File: src/rtl/load_store_unit.sv
`default_nettype none
// ============================================================================
//  Module   : load_store_unit
//  Purpose  : Memory-access stage for the single-cycle RISC-V core. Latches a
//             load/store request, drives a req/ack data bus with byte enables,
//             stalls the core until completion or timeout, and returns
//             lane-shifted, sign/zero-extended load data.
//  Options  : MISALIGN_TRAP_EN - adds the 'misalign' output and traps
//             misaligned half/word accesses without touching memory.
//  Revision : 1.0 - initial release
// ============================================================================
module load_store_unit #(
  parameter int TIMEOUT_CYCLES = 255,
  parameter int ADDR_W         = 32
) (
  input  logic              clk,
  input  logic              reset,
  input  logic              MemRead,
  input  logic              MemWrite,
  input  logic [2:0]        Load,
  input  logic [1:0]        Store,
  input  logic [ADDR_W-1:0] addr,
  input  logic [31:0]       wdata,
  output logic [31:0]       rdata,
  output logic              stall,
  output logic              bus_err,
  output logic              dmem_req,
  output logic              dmem_we,
  output logic [ADDR_W-1:0] dmem_addr,
  output logic [3:0]        dmem_be,
  output logic [31:0]       dmem_wdata,
  input  logic              dmem_ack,
  input  logic [31:0]       dmem_rdata
`ifdef MISALIGN_TRAP_EN
  ,
  output logic              misalign
`endif
);

  // Load / store function codes from the decoder
  localparam logic [2:0] c_LD_LB  = 3'b000;
  localparam logic [2:0] c_LD_LH  = 3'b001;
  localparam logic [2:0] c_LD_LW  = 3'b010;
  localparam logic [2:0] c_LD_LBU = 3'b011;
  localparam logic [2:0] c_LD_LHU = 3'b100;
  localparam logic [1:0] c_ST_SB  = 2'b00;
  localparam logic [1:0] c_ST_SH  = 2'b01;
  localparam logic [1:0] c_ST_SW  = 2'b10;

  // Last BUSY cycle index before the access is abandoned
  localparam logic [15:0] c_TO_LAST = 16'(TIMEOUT_CYCLES - 1);

  typedef enum logic [1:0] {
    S_IDLE = 2'd0,
    S_BUSY = 2'd1,
    S_DONE = 2'd2
  } state_t;

  state_t      r_state;
  logic [15:0] r_cnt;
  logic [2:0]  r_ld;      // latched load code for result formatting
  logic [1:0]  r_lo;      // latched addr[1:0] for lane selection

  logic        w_access;
  logic        w_legal;
  logic        w_misalign;
  logic        w_start;
  logic        w_go_busy;
  logic        w_timeout;
  logic [3:0]  w_be;
  logic [31:0] w_wdata;
  logic [7:0]  w_byte;
  logic [15:0] w_half;
  logic [31:0] w_load;

  // Request decode: a store takes priority when both strobes are high
  always_comb begin
    w_access = MemRead | MemWrite;
    if (MemWrite) begin
      w_legal = (Store != 2'b11);
    end else begin
      w_legal = (Load <= c_LD_LHU);
    end
    w_start   = (r_state == S_IDLE) && w_access;
    w_go_busy = w_start && w_legal && !w_misalign;
  end

`ifdef MISALIGN_TRAP_EN
  // Halves need addr[0]=0, words need addr[1:0]=00
  always_comb begin
    w_misalign = 1'b0;
    if (MemWrite) begin
      if (Store == c_ST_SH) w_misalign = addr[0];
      if (Store == c_ST_SW) w_misalign = (addr[1:0] != 2'b00);
    end else begin
      if ((Load == c_LD_LH) || (Load == c_LD_LHU)) w_misalign = addr[0];
      if (Load == c_LD_LW) w_misalign = (addr[1:0] != 2'b00);
    end
  end

  assign misalign = reset && w_start && w_legal && w_misalign;
`else
  assign w_misalign = 1'b0;
`endif

  // Byte enables and lane-replicated store data for the incoming request
  always_comb begin
    w_be    = 4'b1111;
    w_wdata = wdata;
    if (MemWrite) begin
      case (Store)
        c_ST_SB: begin
          w_be    = 4'b0001 << addr[1:0];
          w_wdata = {4{wdata[7:0]}};
        end
        c_ST_SH: begin
          w_be    = addr[1] ? 4'b1100 : 4'b0011;
          w_wdata = {2{wdata[15:0]}};
        end
        default: begin
          w_be    = 4'b1111;
          w_wdata = wdata;
        end
      endcase
    end
  end

  // Extract the addressed lane of the returned word and extend it
  always_comb begin
    case (r_lo)
      2'd0:    w_byte = dmem_rdata[7:0];
      2'd1:    w_byte = dmem_rdata[15:8];
      2'd2:    w_byte = dmem_rdata[23:16];
      default: w_byte = dmem_rdata[31:24];
    endcase
    w_half = r_lo[1] ? dmem_rdata[31:16] : dmem_rdata[15:0];
    case (r_ld)
      c_LD_LB:  w_load = {{24{w_byte[7]}}, w_byte};
      c_LD_LH:  w_load = {{16{w_half[15]}}, w_half};
      c_LD_LW:  w_load = dmem_rdata;
      c_LD_LBU: w_load = {24'd0, w_byte};
      c_LD_LHU: w_load = {16'd0, w_half};
      default:  w_load = 32'd0;
    endcase
  end

  // Core handshake and abort detection
  always_comb begin
    w_timeout = (r_state == S_BUSY) && !dmem_ack && (r_cnt == c_TO_LAST);
    stall     = reset && (w_start || (r_state == S_BUSY));
    bus_err   = w_timeout;
  end

  // Access sequencer: IDLE -> BUSY -> DONE, or IDLE -> DONE for rejected requests
  always_ff @(posedge clk or negedge reset) begin
    if (!reset) begin
      r_state    <= S_IDLE;
      r_cnt      <= 16'd0;
      r_ld       <= 3'd0;
      r_lo       <= 2'd0;
      rdata      <= 32'd0;
      dmem_req   <= 1'b0;
      dmem_we    <= 1'b0;
      dmem_addr  <= '0;
      dmem_be    <= 4'd0;
      dmem_wdata <= 32'd0;
    end else begin
      case (r_state)
        S_IDLE: begin
          if (w_go_busy) begin
            dmem_addr  <= {addr[ADDR_W-1:2], 2'b00};
            dmem_be    <= w_be;
            dmem_wdata <= w_wdata;
            dmem_we    <= MemWrite;
            dmem_req   <= 1'b1;
            r_ld       <= Load;
            r_lo       <= addr[1:0];
            r_cnt      <= 16'd0;
            r_state    <= S_BUSY;
          end else if (w_start) begin
            rdata   <= 32'd0;
            r_state <= S_DONE;
          end
        end
        S_BUSY: begin
          if (dmem_ack) begin
            if (!dmem_we) begin
              rdata <= w_load;
            end
            dmem_req <= 1'b0;
            r_cnt    <= 16'd0;
            r_state  <= S_DONE;
          end else if (w_timeout) begin
            rdata    <= 32'd0;
            dmem_req <= 1'b0;
            r_cnt    <= 16'd0;
            r_state  <= S_DONE;
          end else begin
            r_cnt <= r_cnt + 16'd1;
          end
        end
        S_DONE: begin
          r_state <= S_IDLE;
        end
        default: begin
          r_state <= S_IDLE;
        end
      endcase
    end
  end

endmodule
`default_nettype wire

File: config.mk
export PLATFORM = ihp-sg13g2
export DESIGN_NAME = load_store_unit
export DESIGN_NICKNAME = d
export VERILOG_FILES = /design/src/rtl/load_store_unit.sv
export SDC_FILE = /design/constraint.sdc
export NUM_CORES = 1
export LEC_CHECK = 0
export BUFFER_PORTS_ARGS = -buffer_cell sg13g2_buf_2
export CAP_MARGIN = 20
export CELL_PAD_IN_SITES_DETAIL_PLACEMENT = 0
export CELL_PAD_IN_SITES_GLOBAL_PLACEMENT = 1
export CORE_MARGIN = 25
export CORE_UTILIZATION = 35
export CTS_CLUSTER_DIAMETER = 200
export CTS_CLUSTER_SIZE = 4
export DETAILED_ROUTE_END_ITERATION = 10
export PLACE_DENSITY = 0.81
export SLEW_MARGIN = 15
export SYNTH_ARGS = -nofsm -noshare
export SYNTH_HDL_FRONTEND = slang
export SYNTH_SLANG_ARGS = --single-unit
File: constraint.sdc
create_clock -name clk -period 2.8 [get_ports clk]
set_input_delay 0.56 -clock clk [delete_from_list [all_inputs] [get_ports clk]]
set_output_delay 0.56 -clock clk [all_outputs]
set_load 0.03 [all_outputs]
* Word level (Yosys, flattened, before mapping)
Cells that the tools add are included.
Operators by class: add/subtract/negate cells 1, multiply operators 0, div/mod/pow operators 0, magnitude comparators 1, eq/ne operators 16, shift-type cells 1, multiplexer cells 28, bitwise logic cells 1, reductions and logical operators 17
Operators with widths (number):
- $mux W32 | 6
- $pmux W32 S5 | 1
- $pmux W32 S2 | 2
- $mux W16 | 4
- $pmux W16 S2 | 1
- $pmux W8 S3 | 1
- $add A16 B1 Y16 const B | 1
- $eq A16 B8 Y1 const B | 1
- $mux W2 | 4
- $mux W4 | 2
- $pmux W4 S2 | 1
- $eq A2 B1 Y1 const B | 3
- $eq A3 B2 Y1 const B | 2
- $logic_not A2 Y1 | 3
- $ne A2 B2 Y1 const B | 3
- $ne A3 B3 Y1 const B | 2
- $reduce_and A2 Y1 | 3
- $logic_and A1 B1 Y1 | 5
- $reduce_and A5 Y1 | 1
- $mux W1 | 4
- $pmux W2 S2 | 1
- $shl A1 B2 Y4 const A | 1
- $eq A3 B1 Y1 const B | 1
- $eq A3 B3 Y1 const B | 1
- other kinds (11) | 11
Word-level totals: flip-flop bits (word level) 123, latch bits 0, memory bits (writable) 0, bits in read-only memories 0, bits of input ports 106, output and inout port bits 104, memories kept 0

* Logic depth before layout (Yosys ltp)
Gate-level depths: netlist of the first run.
word-level depth 6, gate-level depth with buffers 9, depth with buffers taken out 5

* Least setup slack after synthesis of the first run
OpenSTA, ideal clock, no wires.
path kind input-to-output, start point in dmem_ack, end point out bus_err, data arrival time 1.005 ns, required time 2.240 ns, slack 1.235 ns, cell stages on the path 3, buffers on the path 0, cells stage by stage inv_1 nand2_1 nor3_1
Between the ends: word-level cells in the longest chain between the ends 3
Ends and longest elaborated chain:
- from (decl) | line 32 | input logic dmem_ack,
- $logic_not A1 Y1 | line 149 | w_timeout = (r_state == S_BUSY) && !dmem_ack && (r_cnt == c_TO_LAST);
- $logic_and A1 B1 Y1 (2 in a row) | line 149
- to (decl) | line 26 | output logic bus_err,
No other way between the ends.

* Final worst setup path of the first run
start point reg r_cnt[13], end point reg rdata[1]
Between the ends: word-level cells in the longest chain between the ends 4
Ends and longest elaborated chain:
- from (decl) | line 60 | logic [15:0] r_cnt;
- from (signal assigned) | line 199 | r_cnt <= r_cnt + 16'd1;
- $eq A16 B8 Y1 | line 149
- $logic_and A1 B1 Y1 | line 149
- $ne A3 B3 Y1 (no source line)
- $reduce_and A5 Y1 (no source line)
- to (signal assigned) | line 188 | rdata <= w_load;
- to (decl) | line 24 | output logic [31:0] rdata,
No other way between the ends. A chain may end at the register's enable or synchronous reset.

==> summary.md, run 1 <==
| Metric | Value |
|---|---|
| Status | finished with violations |
| Failing checks | fanout limit |
| VDD IR max | 5.92 mV |
| Clock latency on the worst-skew pair | 370 ps |
| Largest cells by area after synthesis | dfrbpq_1, mux2_1, nand2_1, a21oi_1, a21o_1 |
| Area Overhead vs Synth | 30.6% |
| Routability congestion estimate | 0.584 |
| Setup WS pre-CTS | 765 ps |
| Worst Max-Slew Pin Slew | 539 ps |
| FF+latch count, synth | 123 |
| Final setup TNS | 0 ps |
| Clock Skews | 9.24 ps |
| Worst Setup Path Type | register to register |
| Post-synthesis simple-gate area fraction | 15.5% |
| Main combinational cell family by area after synthesis | simple AND/OR/NAND/NOR gates |
| FF-to-FF path depth | 6 |
| Worst r2r src | r_cnt[13] |
| CP Capture Type | register |
| Die Span Y | 229 um |
| Tcrit/Tclk final | 69.1% |
| Io pins | 210 |
| Leakage Power | 1130 nW |
| Root Buffer | buf_8 |
| Max Clk Rate | 517 MHz |
| Row cnt | 46 |
| P per Cell Area | 579 nW/um2 |
| Clock tree sinks | 123 |
| Hold Buf Count CTS | 0 |
| First-pass GRT wire length | 41,200 um |
| Pre-Repair DR Iteration Count | 4 |
| Synth Cell Area | 11,200 um2 |
| Core Area | 31,000 um2 |
| Number of H-tree levels | 5 |
| Final min period | 1940 ps |
| Final ANT Viol Nets | 0 |
| Inst Count DP | 816 |
| TAP cells | 0 |
| DR vias/cell | 5.91 |
| CTS tree | done |
| Critical path required time | 3040 ps |
| Crit path capture | rdata[1] |
| Setup Fix Bufs, Post-CTS | 0 |
| Fillers | 1,784 |
| Post-Route WL | 28,300 um |
| HP Class | register to register |
| Worst EP arrival | 2180 ps |
| Chip width | 229 um |
| RSZ-0062 raised after global routing | false |
| Avg Inst Size Synth | 18.8 um2 |
| Register Area | 6030 um2 |
| GRT Residual Overflow | 0 |
| Residual DRC | 0 |
| Hold Fails Final Rpt | 0 |
| Share of cells above drive strength 1 | 29.9% |
| Starting Density | 36.1% |
| Vias | 5,146 |
| Yosys top cell by area | dfrbpq_1 |
| Crit path max fanout | 8 |
| Reg2reg end | rdata[1] |
| WL per Instance | 32.6 um |
| Sequential share of the synthesized area | 53.8% |
| Syn Inst Count | 595 |
| Fin cells | 870 |
| R2r setup slk | 860 ps |
| Number of global-route vias before repair | 5,605 |
| Post-synthesis mux area share | 13.1% |
| Max-cap viol count | 0 |
| Compound-cell area share of the yosys netlist | 12.2% |
| CP Launch Point | r_cnt[13] |
| Max-fanout violation count | 1 |
| Setup ws final | 865 ps |
| Yosys top cell area share | 53.8% |
| GRT Overall Usage | 7.15% |
| Clock-pin slew on the worst setup and hold paths | 30 ps |
| # setup viols final | 0 |
| CTS Buffer Depth | 3 |
| Ys flop type | dfrbpq_1 |
| Antenna cells | 0 |
| Setup crit start kind | register |
| Post-CTS resize count | 0 |
| Hpwl dp | 23,100 um |
| Final net count | 973 |
| DR iter-0 viols | 284 |
| Total CTS buffers | 49 |
| Largest net degree at the start of global routing | 17 |
| Max Slew Vio Count | 0 |
| # port buffers | 207 |
| Yosys warns | 1 |
| Worst rel slew slack | 78.5% |
| Die area | 52,400 um2 |
| Initial antenna violation count | 0 |
| XOR/XNOR share of the synthesized area | 0.778% |
| Multi-input gate area | 4660 um2 |
| Yosys cell types | 33 |
## stage by stage
step	hold slack [ps]	utilization (%)	area, um2	power, W
after CTS	283	47.2	14600	0.00851
after detailed placement	276	42.3	13100	0.00613
after global placement	276	42.3	13100	0.00611
after global routing	297	47.2	14600	0.00883
final	283	47.2	14600	0.00846
after floorplan	285	-	11200	0.00525
## synth_stat cells (3+ instances only)
| cell | count |
|---|---|
| dfrbpq_1 | 123 |
| buf_8 | 3 |
| nand3b_1 | 3 |
| nor2_1 | 19 |
| buf_2 | 13 |
| a22oi_1 | 12 |
| a21o_1 | 33 |
| buf_1 | 31 |
| nor3_1 | 4 |
| and2_1 | 27 |
| nand2b_1 | 12 |
| xor2_1 | 4 |
| and4_1 | 4 |
| nand4_1 | 4 |
| a21oi_1 | 55 |
| nor4_1 | 3 |
| a221oi_1 | 5 |
| nand3_1 | 41 |
| o21ai_1 | 27 |
| and3_1 | 3 |
| mux2_1 | 66 |
| inv_1 | 11 |
| nand2_1 | 69 |
| nor2b_1 | 5 |
| mux4_1 | 7 |
## area by class of cell
class                      count  share of cell area (%)
sequential                   123                    41.2
multi-input combinational    411                    31.9
timing repair buffer         269                    15.9
clock buffer                  49                    10.3
inverter                      11                   0.410
clock inverter                 5                   0.186
tie                            2                  0.0993
## worst max-delay path, stage by stage (launching register included)
cell and delay [ps]:
dfrbpq_1 210, nor4_2 170, nand4_1 180, o21ai_1 370, nand4_1 500, buf_1 240
a21o_1 140
## where the power goes
part / total [W] / internal [W] / switching, W
Combinational: 0.00251 / 0.00102 / 0.00149
Sequential: 0.00358 / 0.00331 / 0.000267
Clock: 0.00237 / 0.00169 / 0.000671
## worst min-delay path by stage
stage	slack, ps	startpoint	end	depth (start not counted)
floorplan	280	r_cnt[6]	r_cnt[6]	1
global placement	280	dmem_wdata[19]	dmem_wdata[19]	2
detailed placement	280	dmem_wdata[23]	dmem_wdata[23]	2
CTS	280	dmem_wdata[23]	dmem_wdata[23]	2
global route	300	dmem_wdata[21]	dmem_wdata[21]	2
finish	280	dmem_be[0]	dmem_be[0]	2
## layer usage
layer	GRT usage, %	vias to the layer above	wire length, um
Metal4	0	0	296
Metal1	-	2733	-
Metal2	16.9	2362	14600
Metal5	0	-	0
Metal3	12.2	51	13500
## sequential cells by signal (all words and copies together) (netlist names)
name        flops
dmem_wdata     32
rdata          32
dmem_addr      30
r_cnt          16
dmem_be         4
r_ld            3
r_lo            2
r_state         2
dmem_req        1
dmem_we         1
## cells in the final DEF, fill, tap and decap left out, drive strengths merged
cell type | netlist | final
nand3 | 41 | 41
and2 | 27 | 27
nand2b | 12 | 12
a21o | 33 | 33
a22oi | 12 | 12
or3 | 1 | 1
nor2b | 6 | 6
or2 | 2 | 2
nor3 | 5 | 5
inv | 11 | 16
a221oi | 5 | 5
xnor2 | 2 | 2
tielo | 1 | 2
nand2 | 69 | 69
xor2 | 4 | 4
o21ai | 27 | 27
and4 | 4 | 4
nor4 | 4 | 4
dfrbpq | 123 | 123
buf | 49 | 318
a21oi | 55 | 55
nand4 | 4 | 4
nand3b | 3 | 3
mux2 | 66 | 66
and3 | 3 | 3
nor2 | 19 | 19
mux4 | 7 | 7
## cells by family after synthesis
logic type / Yosys count
AO/OA/AOI/OAI: 132
buffers and inverters: 60
XOR/XNOR: 6
multiplexers: 73
flip-flops: 123
other: 1
AND/OR/NAND/NOR: 200
(Power assumes the default switching activity.)
==> run 2: changes to the inputs <==
--- a/config.mk
+++ b/config.mk
@@ -14,7 +14,7 @@
 export CTS_CLUSTER_DIAMETER = 200
 export CTS_CLUSTER_SIZE = 4
 export DETAILED_ROUTE_END_ITERATION = 10
-export PLACE_DENSITY = 0.81
+export PLACE_DENSITY = 0.83
 export SLEW_MARGIN = 15
 export SYNTH_ARGS = -nofsm -noshare
 export SYNTH_HDL_FRONTEND = slang
==> constraint.sdc (replaced) <==
create_clock -name clk -period 1.55 [get_ports clk]
set_input_delay 0.31 -clock clk [delete_from_list [all_inputs] [get_ports clk]]
set_output_delay 0.31 -clock clk [all_outputs]
set_load 0.03 [all_outputs]
==> summary.md, run 2 (synthesis results as in run 1) <==
| Metric | Value |
|---|---|
| Max Clk Rate | 653 MHz |
| CTS tree | done |
| Starting Density | 36.1% (unchanged) |
| DR vias/cell | 5.93 (+0.34%) |
| Worst Max-Slew Pin Slew | 351 ps (-187 ps) |
| Clock-pin slew on the worst setup and hold paths | 20 ps (about the same) |
| Flop pwr share | 41.9% (-0.4 points) |
| Final min period | 1530 ps |
| Status | finished with violations |
| Antenna cells | 0 (unchanged) |
| Metal3 wire length | 13,800 um (+2.3%) |
| Hold slack | 135 ps (-147 ps) |
| Comb power frac | 30.5% (+0.8 points) |
| Worst EP arrival | 1220 ps (-960 ps) |
| CTS Buffer Depth | 3 (unchanged) |
| Io pins | 210 (unchanged) |
| Commonest non-fill, non-tap cell in the layout | buf_2 |
| Metal2 wire length | 14,600 um (+0.43%) |
| Post-Route WL | 29,000 um (+2.5%) |
| Setup crit start kind | register |
| Critical path required time | 1240 ps (-1800 ps) |
| Fin cells | 906 (+4.1%) |
| Failing checks | fanout limit |
| Pre-Repair DR Iteration Count | 4 (unchanged) |
| Max-cap viol count | 0 (unchanged) |
| DR iter-0 viols | 281 (-1.1%) |
| Cell area after placement | 13,300 um2 (+1.7%) |
| Int Pwr | 0.0110 W (+83%) |
| Switching share of power | 28.6% (-0.14 points) |
| P per Cell Area | 1030 nW/um2 (+77%) |
| Area Overhead vs Synth | 34.2% |
| Share of cells above drive strength 1 | 31.5% (+1.6 points) |
| Max-fanout violation count | 1 (unchanged) |
| Number of H-tree levels | 5 (unchanged) |
| Routability congestion estimate | 0.587 (+0.50%) |
| HP Class | primary input to register |
| Total CTS buffers | 49 (unchanged) |
| Clock power frac | 27.6% (-0.4 points) |
| GRT Overall Usage | 7.30% (+0.15 points) |
| Core Area | 31,000 um2 (unchanged) |
| Clock Skews | 6.42 ps (-2.82 ps) |
| Sequence of cells on the critical path | nor2b_2 -> nand4_1 -> buf_1 -> nor3_2 -> buf_8 |
| Vias | 5,377 (+4.5%) |
| Hold Fails Final Rpt | 0 (unchanged) |
| Crit path max fanout | 6 (-2) |
| Clock latency on the worst-skew pair | 360 ps (about the same) |
| VDD IR max | 21.0 mV (+260%) |
| Row cnt | 46 (unchanged) |
| # port buffers | 207 (unchanged) |
| Chip width | 229 um (unchanged) |
| Leakage Power | 1110 nW (-2.0%) |
| Die Span Y | 229 um (unchanged) |
| Number of global-route vias before repair | 5,763 (+2.8%) |
| Residual DRC | 0 (unchanged) |
| Fillers | 1,785 (+0.056%) |
| Worst rel slew slack | 86.0% (+7.5 points) |
| Final ANT Viol Nets | 0 (unchanged) |
| CP Capture Type | output port |
| RSZ-0062 raised after global routing | true |
| Worst Setup Path Type | register to output port |
| Root Buffer | buf_8 |
| Register Area | 6030 um2 (+0.12%) |
| First-pass GRT wire length | 42,200 um (+2.4%) |
| Slowest CP cell | dfrbpq_2 |
| Tcrit/Tclk final | 98.8% |
| Hpwl dp | 23,400 um (+1.6%) |
| Most frequent cells in the layout | buf_2, dfrbpq_1, buf_1 |
| Initial antenna violation count | 0 (unchanged) |
| Multi-input gate area | 4680 um2 (+0.58%) |
| Largest registers | dmem_wdata x32, rdata x32, dmem_addr x30 |
| Net switching power | 0.00441 W (+81%) |
| R2r setup slk | 110 ps (-750 ps) |
| Max Slew Vio Count | 0 (unchanged) |
| Largest net degree at the start of global routing | 17 (unchanged) |
| WL per Instance | 32.0 um (-1.6%) |
| Die area | 52,400 um2 (unchanged) |
| Routed wl Metal4 | 608 um (+110%) |
| # setup viols final | 0 (unchanged) |
| TAP cells | 0 (unchanged) |
| Final net count | 1,009 (+3.7%) |
| CP peak stage delay | 210 ps (-290 ps) |
| Inst Count DP | 836 (+2.5%) |
| Finished Cell Area | 15,000 um2 (+2.7%) |
| GRT Residual Overflow | 0 (unchanged) |
| Clock tree sinks | 123 (unchanged) |
[run 2: changes by cell type in the layout (fill, tap and decap cells not counted), sizes merged]
cell  change
buf      +36
[run 2: layout make-up]
class	count	share of cell area (%)
flip-flops and latches	123	40.2
clock inverters	5	0.181
multi-input cells	411	31.2
inverters	11	0.399
tie cells	2	0.0967
clock buffers	49	10.0
repair buffers	305	18.0
[run 2: metal layers]
layer,up-vias,part of all wire (%),GRT usage (%)
Metal5,-,0.055,0
Metal4,2,2.1,0.126
Metal3,86,47,12.5
Metal2,2478,50,17.0
Metal1,2811,-,-
[run 2: critical path: cells and delay by family (launching register included)]
kind / cells / cell delay (ps)
simple gates: 3 / 410
flops: 1 / 210
buf+inv: 2 / 250
[run 2: worst paths after layout]
check | from | to | cells past startpoint
setup / recovery | r_cnt[1] | bus_err | 5
hold reg to reg | dmem_wdata[23] | dmem_wdata[23] | 2
max in group asynchronous | reset | rdata[26] | 3
hold / removal | addr[14] | dmem_addr[14] | 2
min in group asynchronous | reset | r_cnt[7] | 1
setup reg to reg | r_cnt[13] | r_cnt[4] | 11
[run 2: metrics by stage]
step | util, % | total power (W) | setup TNS, ps | worst slack [ps]
after floorplan | - | 0.00949 | 0 | 307
after global placement | 43.0 | 0.0111 | 0 | 101
after detailed placement | 43.0 | 0.0112 | 0 | 53.2
after CTS | 48.3 | 0.0155 | -5.89 | -5.89
after global routing | 48.5 | 0.0161 | -47.0 | -47.0
final | 48.5 | 0.0154 | 0 | 18.7
[run 2: timing repair]
| item | 4_1_cts | 5_1_grt |
|---|---|---|
| hold endpoints to repair | 0 | 0 |
| setup buffers | 10 | 6 |
| hold buffers | 0 | 0 |
| endpoints found under the setup margin | 1 | 37 |
| pin swaps | 3 | 7 |
| gates resized for setup | 8 | 5 |
[run 2: power groups by stage]
stage	combinational (W)	sequential, W	clock (W)
2_1_floorplan	0.00215	0.00734	0
3_3_place_gp	0.00467	0.00648	0
3_5_place_dp	0.00472	0.00648	0
4_1_cts	0.00471	0.00647	0.00429
5_1_grt	0.00507	0.00657	0.00446
6_report	0.00470	0.00646	0.00425
==> run 3: changes to the inputs <==
--- a/config.mk
+++ b/config.mk
@@ -14,6 +14,7 @@
 export CTS_CLUSTER_DIAMETER = 200
 export CTS_CLUSTER_SIZE = 4
 export DETAILED_ROUTE_END_ITERATION = 10
+export GPL_TIMING_DRIVEN = 0
 export PLACE_DENSITY = 0.83
 export SLEW_MARGIN = 15
 export SYNTH_ARGS = -nofsm -noshare
==> summary.md, run 3 (synthesis results as in run 1) <==
| Metric | Value |
|---|---|
| Inst Count DP | 854 (+2.2%) |
| Hold slack | 131 ps (-4.76 ps) |
| Die Span Y | 229 um (unchanged) |
| Antenna cells | 0 (unchanged) |
| Initial antenna violation count | 0 (unchanged) |
| Setup WS pre-CTS | -291 ps (-344 ps) |
| Io pins | 210 (unchanged) |
| Routability congestion estimate | 0.579 (-1.5%) |
| Clock Skews | 5.65 ps (-0.777 ps) |
| Die area | 52,400 um2 (unchanged) |
| Max Slew Vio Count | 0 (unchanged) |
| TAP cells | 0 (unchanged) |
| Worst Max-Slew Pin Slew | 337 ps (-14.6 ps) |
| Starting Density | 36.1% (unchanged) |
| # port buffers | 207 (unchanged) |
| Total CTS buffers | 49 (unchanged) |
| GRT Residual Overflow | 0 (unchanged) |
| Worst EP arrival | 1240 ps (+20 ps) |
| GRT Overall Usage | 7.96% (+0.66 points) |
| HP Class | primary input to register |
| Leakage Power | 1090 nW (-1.3%) |
| Number of global-route vias before repair | 5,885 (+2.1%) |
| Final min period | 1550 ps (+14.3 ps) |
| Residual DRC | 0 (unchanged) |
| Chip width | 229 um (unchanged) |
| Final ANT Viol Nets | 0 (unchanged) |
| Core Area | 31,000 um2 (unchanged) |
| CP Capture Type | output port |
| Fin cells | 921 (+1.7%) |
| Multi-input gate area | 4680 um2 (about the same) |
| Worst Setup Path Type | register to output port |
| Failing checks | fanout limit |
| Setup crit start kind | register |
| Hold Fails Final Rpt | 0 (unchanged) |
| Post-Route WL | 31,400 um (+8.2%) |
| Fillers | 1,790 (+0.28%) |
| RSZ-0062 raised after global routing | true |
| R2r setup slk | 30 ps (-80 ps) |
| Final core area utilization | 49.4% (+0.88 points) |
| Setup ws final | 4.40 ps (-14.3 ps) |
| Tcrit/Tclk final | 99.7% (+0.92 points) |
| Hpwl dp | 25,000 um (+6.6%) |
| Cell area after placement | 13,400 um2 (+1.0%) |
| Most frequent cells in the layout | buf_2, dfrbpq_1, buf_1 |
| VDD IR max | 15.3 mV (-27%) |
| DR iter-0 viols | 290 (+3.2%) |
| Hold Buf Count CTS | 0 (unchanged) |
| WL per Instance | 34.1 um (+6.5%) |
| Clock-pin slew on the worst setup and hold paths | 20 ps (about the same) |
| Number of H-tree levels | 5 (unchanged) |
| First-pass GRT wire length | 45,400 um (+7.7%) |
| DR vias/cell | 6.04 (+1.8%) |
| Max-fanout violation count | 1 (unchanged) |
| CTS tree | done |
| Row cnt | 46 (unchanged) |
| Status | finished with violations |
| Clock latency on the worst-skew pair | 370 ps (about the same) |
| Largest registers | dmem_wdata x32, rdata x32, dmem_addr x30 |
| Max Clk Rate | 647 MHz (-0.92%) |
| CTS Buffer Depth | 3 (unchanged) |
| Root Buffer | buf_8 |
| Final net count | 1,024 (+1.5%) |
| Area Overhead vs Synth | 36.6% |
| # setup viols final | 0 (unchanged) |
| P per Cell Area | 1040 nW/um2 (+1.4%) |
| Largest net degree at the start of global routing | 17 (unchanged) |
| Register Area | 6030 um2 (about the same) |
| Worst rel slew slack | 86.6% (+0.58 points) |
| Commonest non-fill, non-tap cell in the layout | buf_2 |
| Finished Cell Area | 15,300 um2 (+1.8%) |
| Critical path required time | 1240 ps (about the same) |
| Pre-Repair DR Iteration Count | 4 (unchanged) |
| Vias | 5,562 (+3.4%) |
| Clock tree sinks | 123 (unchanged) |
| Max-cap viol count | 0 (unchanged) |
| Crit path max fanout | 3 (-3) |
| Share of cells above drive strength 1 | 33.2% (+1.8 points) |
| FF-to-FF path depth | 8 (-3) |
| Worst hold path depth | 2 (unchanged) |
[run 3: cell types whose count changed in the layout (fill, tap and decap cells not counted)]
cell and change:
buf_2 +15, a21oi_1 +1, buf_1 -5, buf_8 +1, buf_16 +3, nor2_1 -1, a21oi_2 -1, buf_4 +1
dfrbpq_2 +1, nor2_2 +1, dfrbpq_1 -1
[run 3: final timing paths]
path                                     start             end
worst max-delay path                 r_cnt[15]         bus_err
worst min-delay path                   addr[6]    dmem_addr[6]
worst max register to register         r_lo[1]       rdata[14]
worst min register to register  dmem_wdata[17]  dmem_wdata[17]
max in group asynchronous                reset       rdata[16]
min in group asynchronous                reset        rdata[8]
[run 3: per-layer routing]
metal	routed length (um)	GRT usage [%]	vias up
Metal1	-	-	2845
Metal2	15600	19.0	2604
Metal3	14900	13.4	113
Metal4	900	0	0
Metal5	0	0	-
[run 3: timing repair]
action,4_1_cts,5_1_grt
endpoints found under the setup margin,28,79
resized for setup,14,25
setup buffers,2,11
pin swaps,4,32
[run 3: final cells by class]
class / count / area share (%)
repair buffers: 271 / 16.5
plain buffers: 49 / 2.90
tie cells: 2 / 0.0949
flip-flops and latches: 123 / 39.5
clock inverters: 5 / 0.178
multi-input cells: 411 / 30.6
inverters: 11 / 0.392
clock buffers: 49 / 9.84
[run 3: report_power, final]
part | internal (W) | total, W | switching, W
Clock | 0.00306 | 0.00428 | 0.00122
Sequential | 0.00598 | 0.00638 | 0.000406
Combinational | 0.00229 | 0.00525 | 0.00296
Total | 0.0113 | 0.0159 | 0.00459
[run 3: worst max-delay path, stage by stage, from the launching register on]
cell,delay (ps)
dfrbpq_2,190
nor4_2,170
nand4_1,160
buf_2,120
nor3_2,110
buf_8,110
[run 3: per-stage QoR]
stage	TNS (ps)	total power [W]
floorplan	0	0.00949
global placement	-62320	0.0112
detailed placement	-13860	0.0114
CTS	0	0.0157
global route	-1580	0.0166
finish	0	0.0159
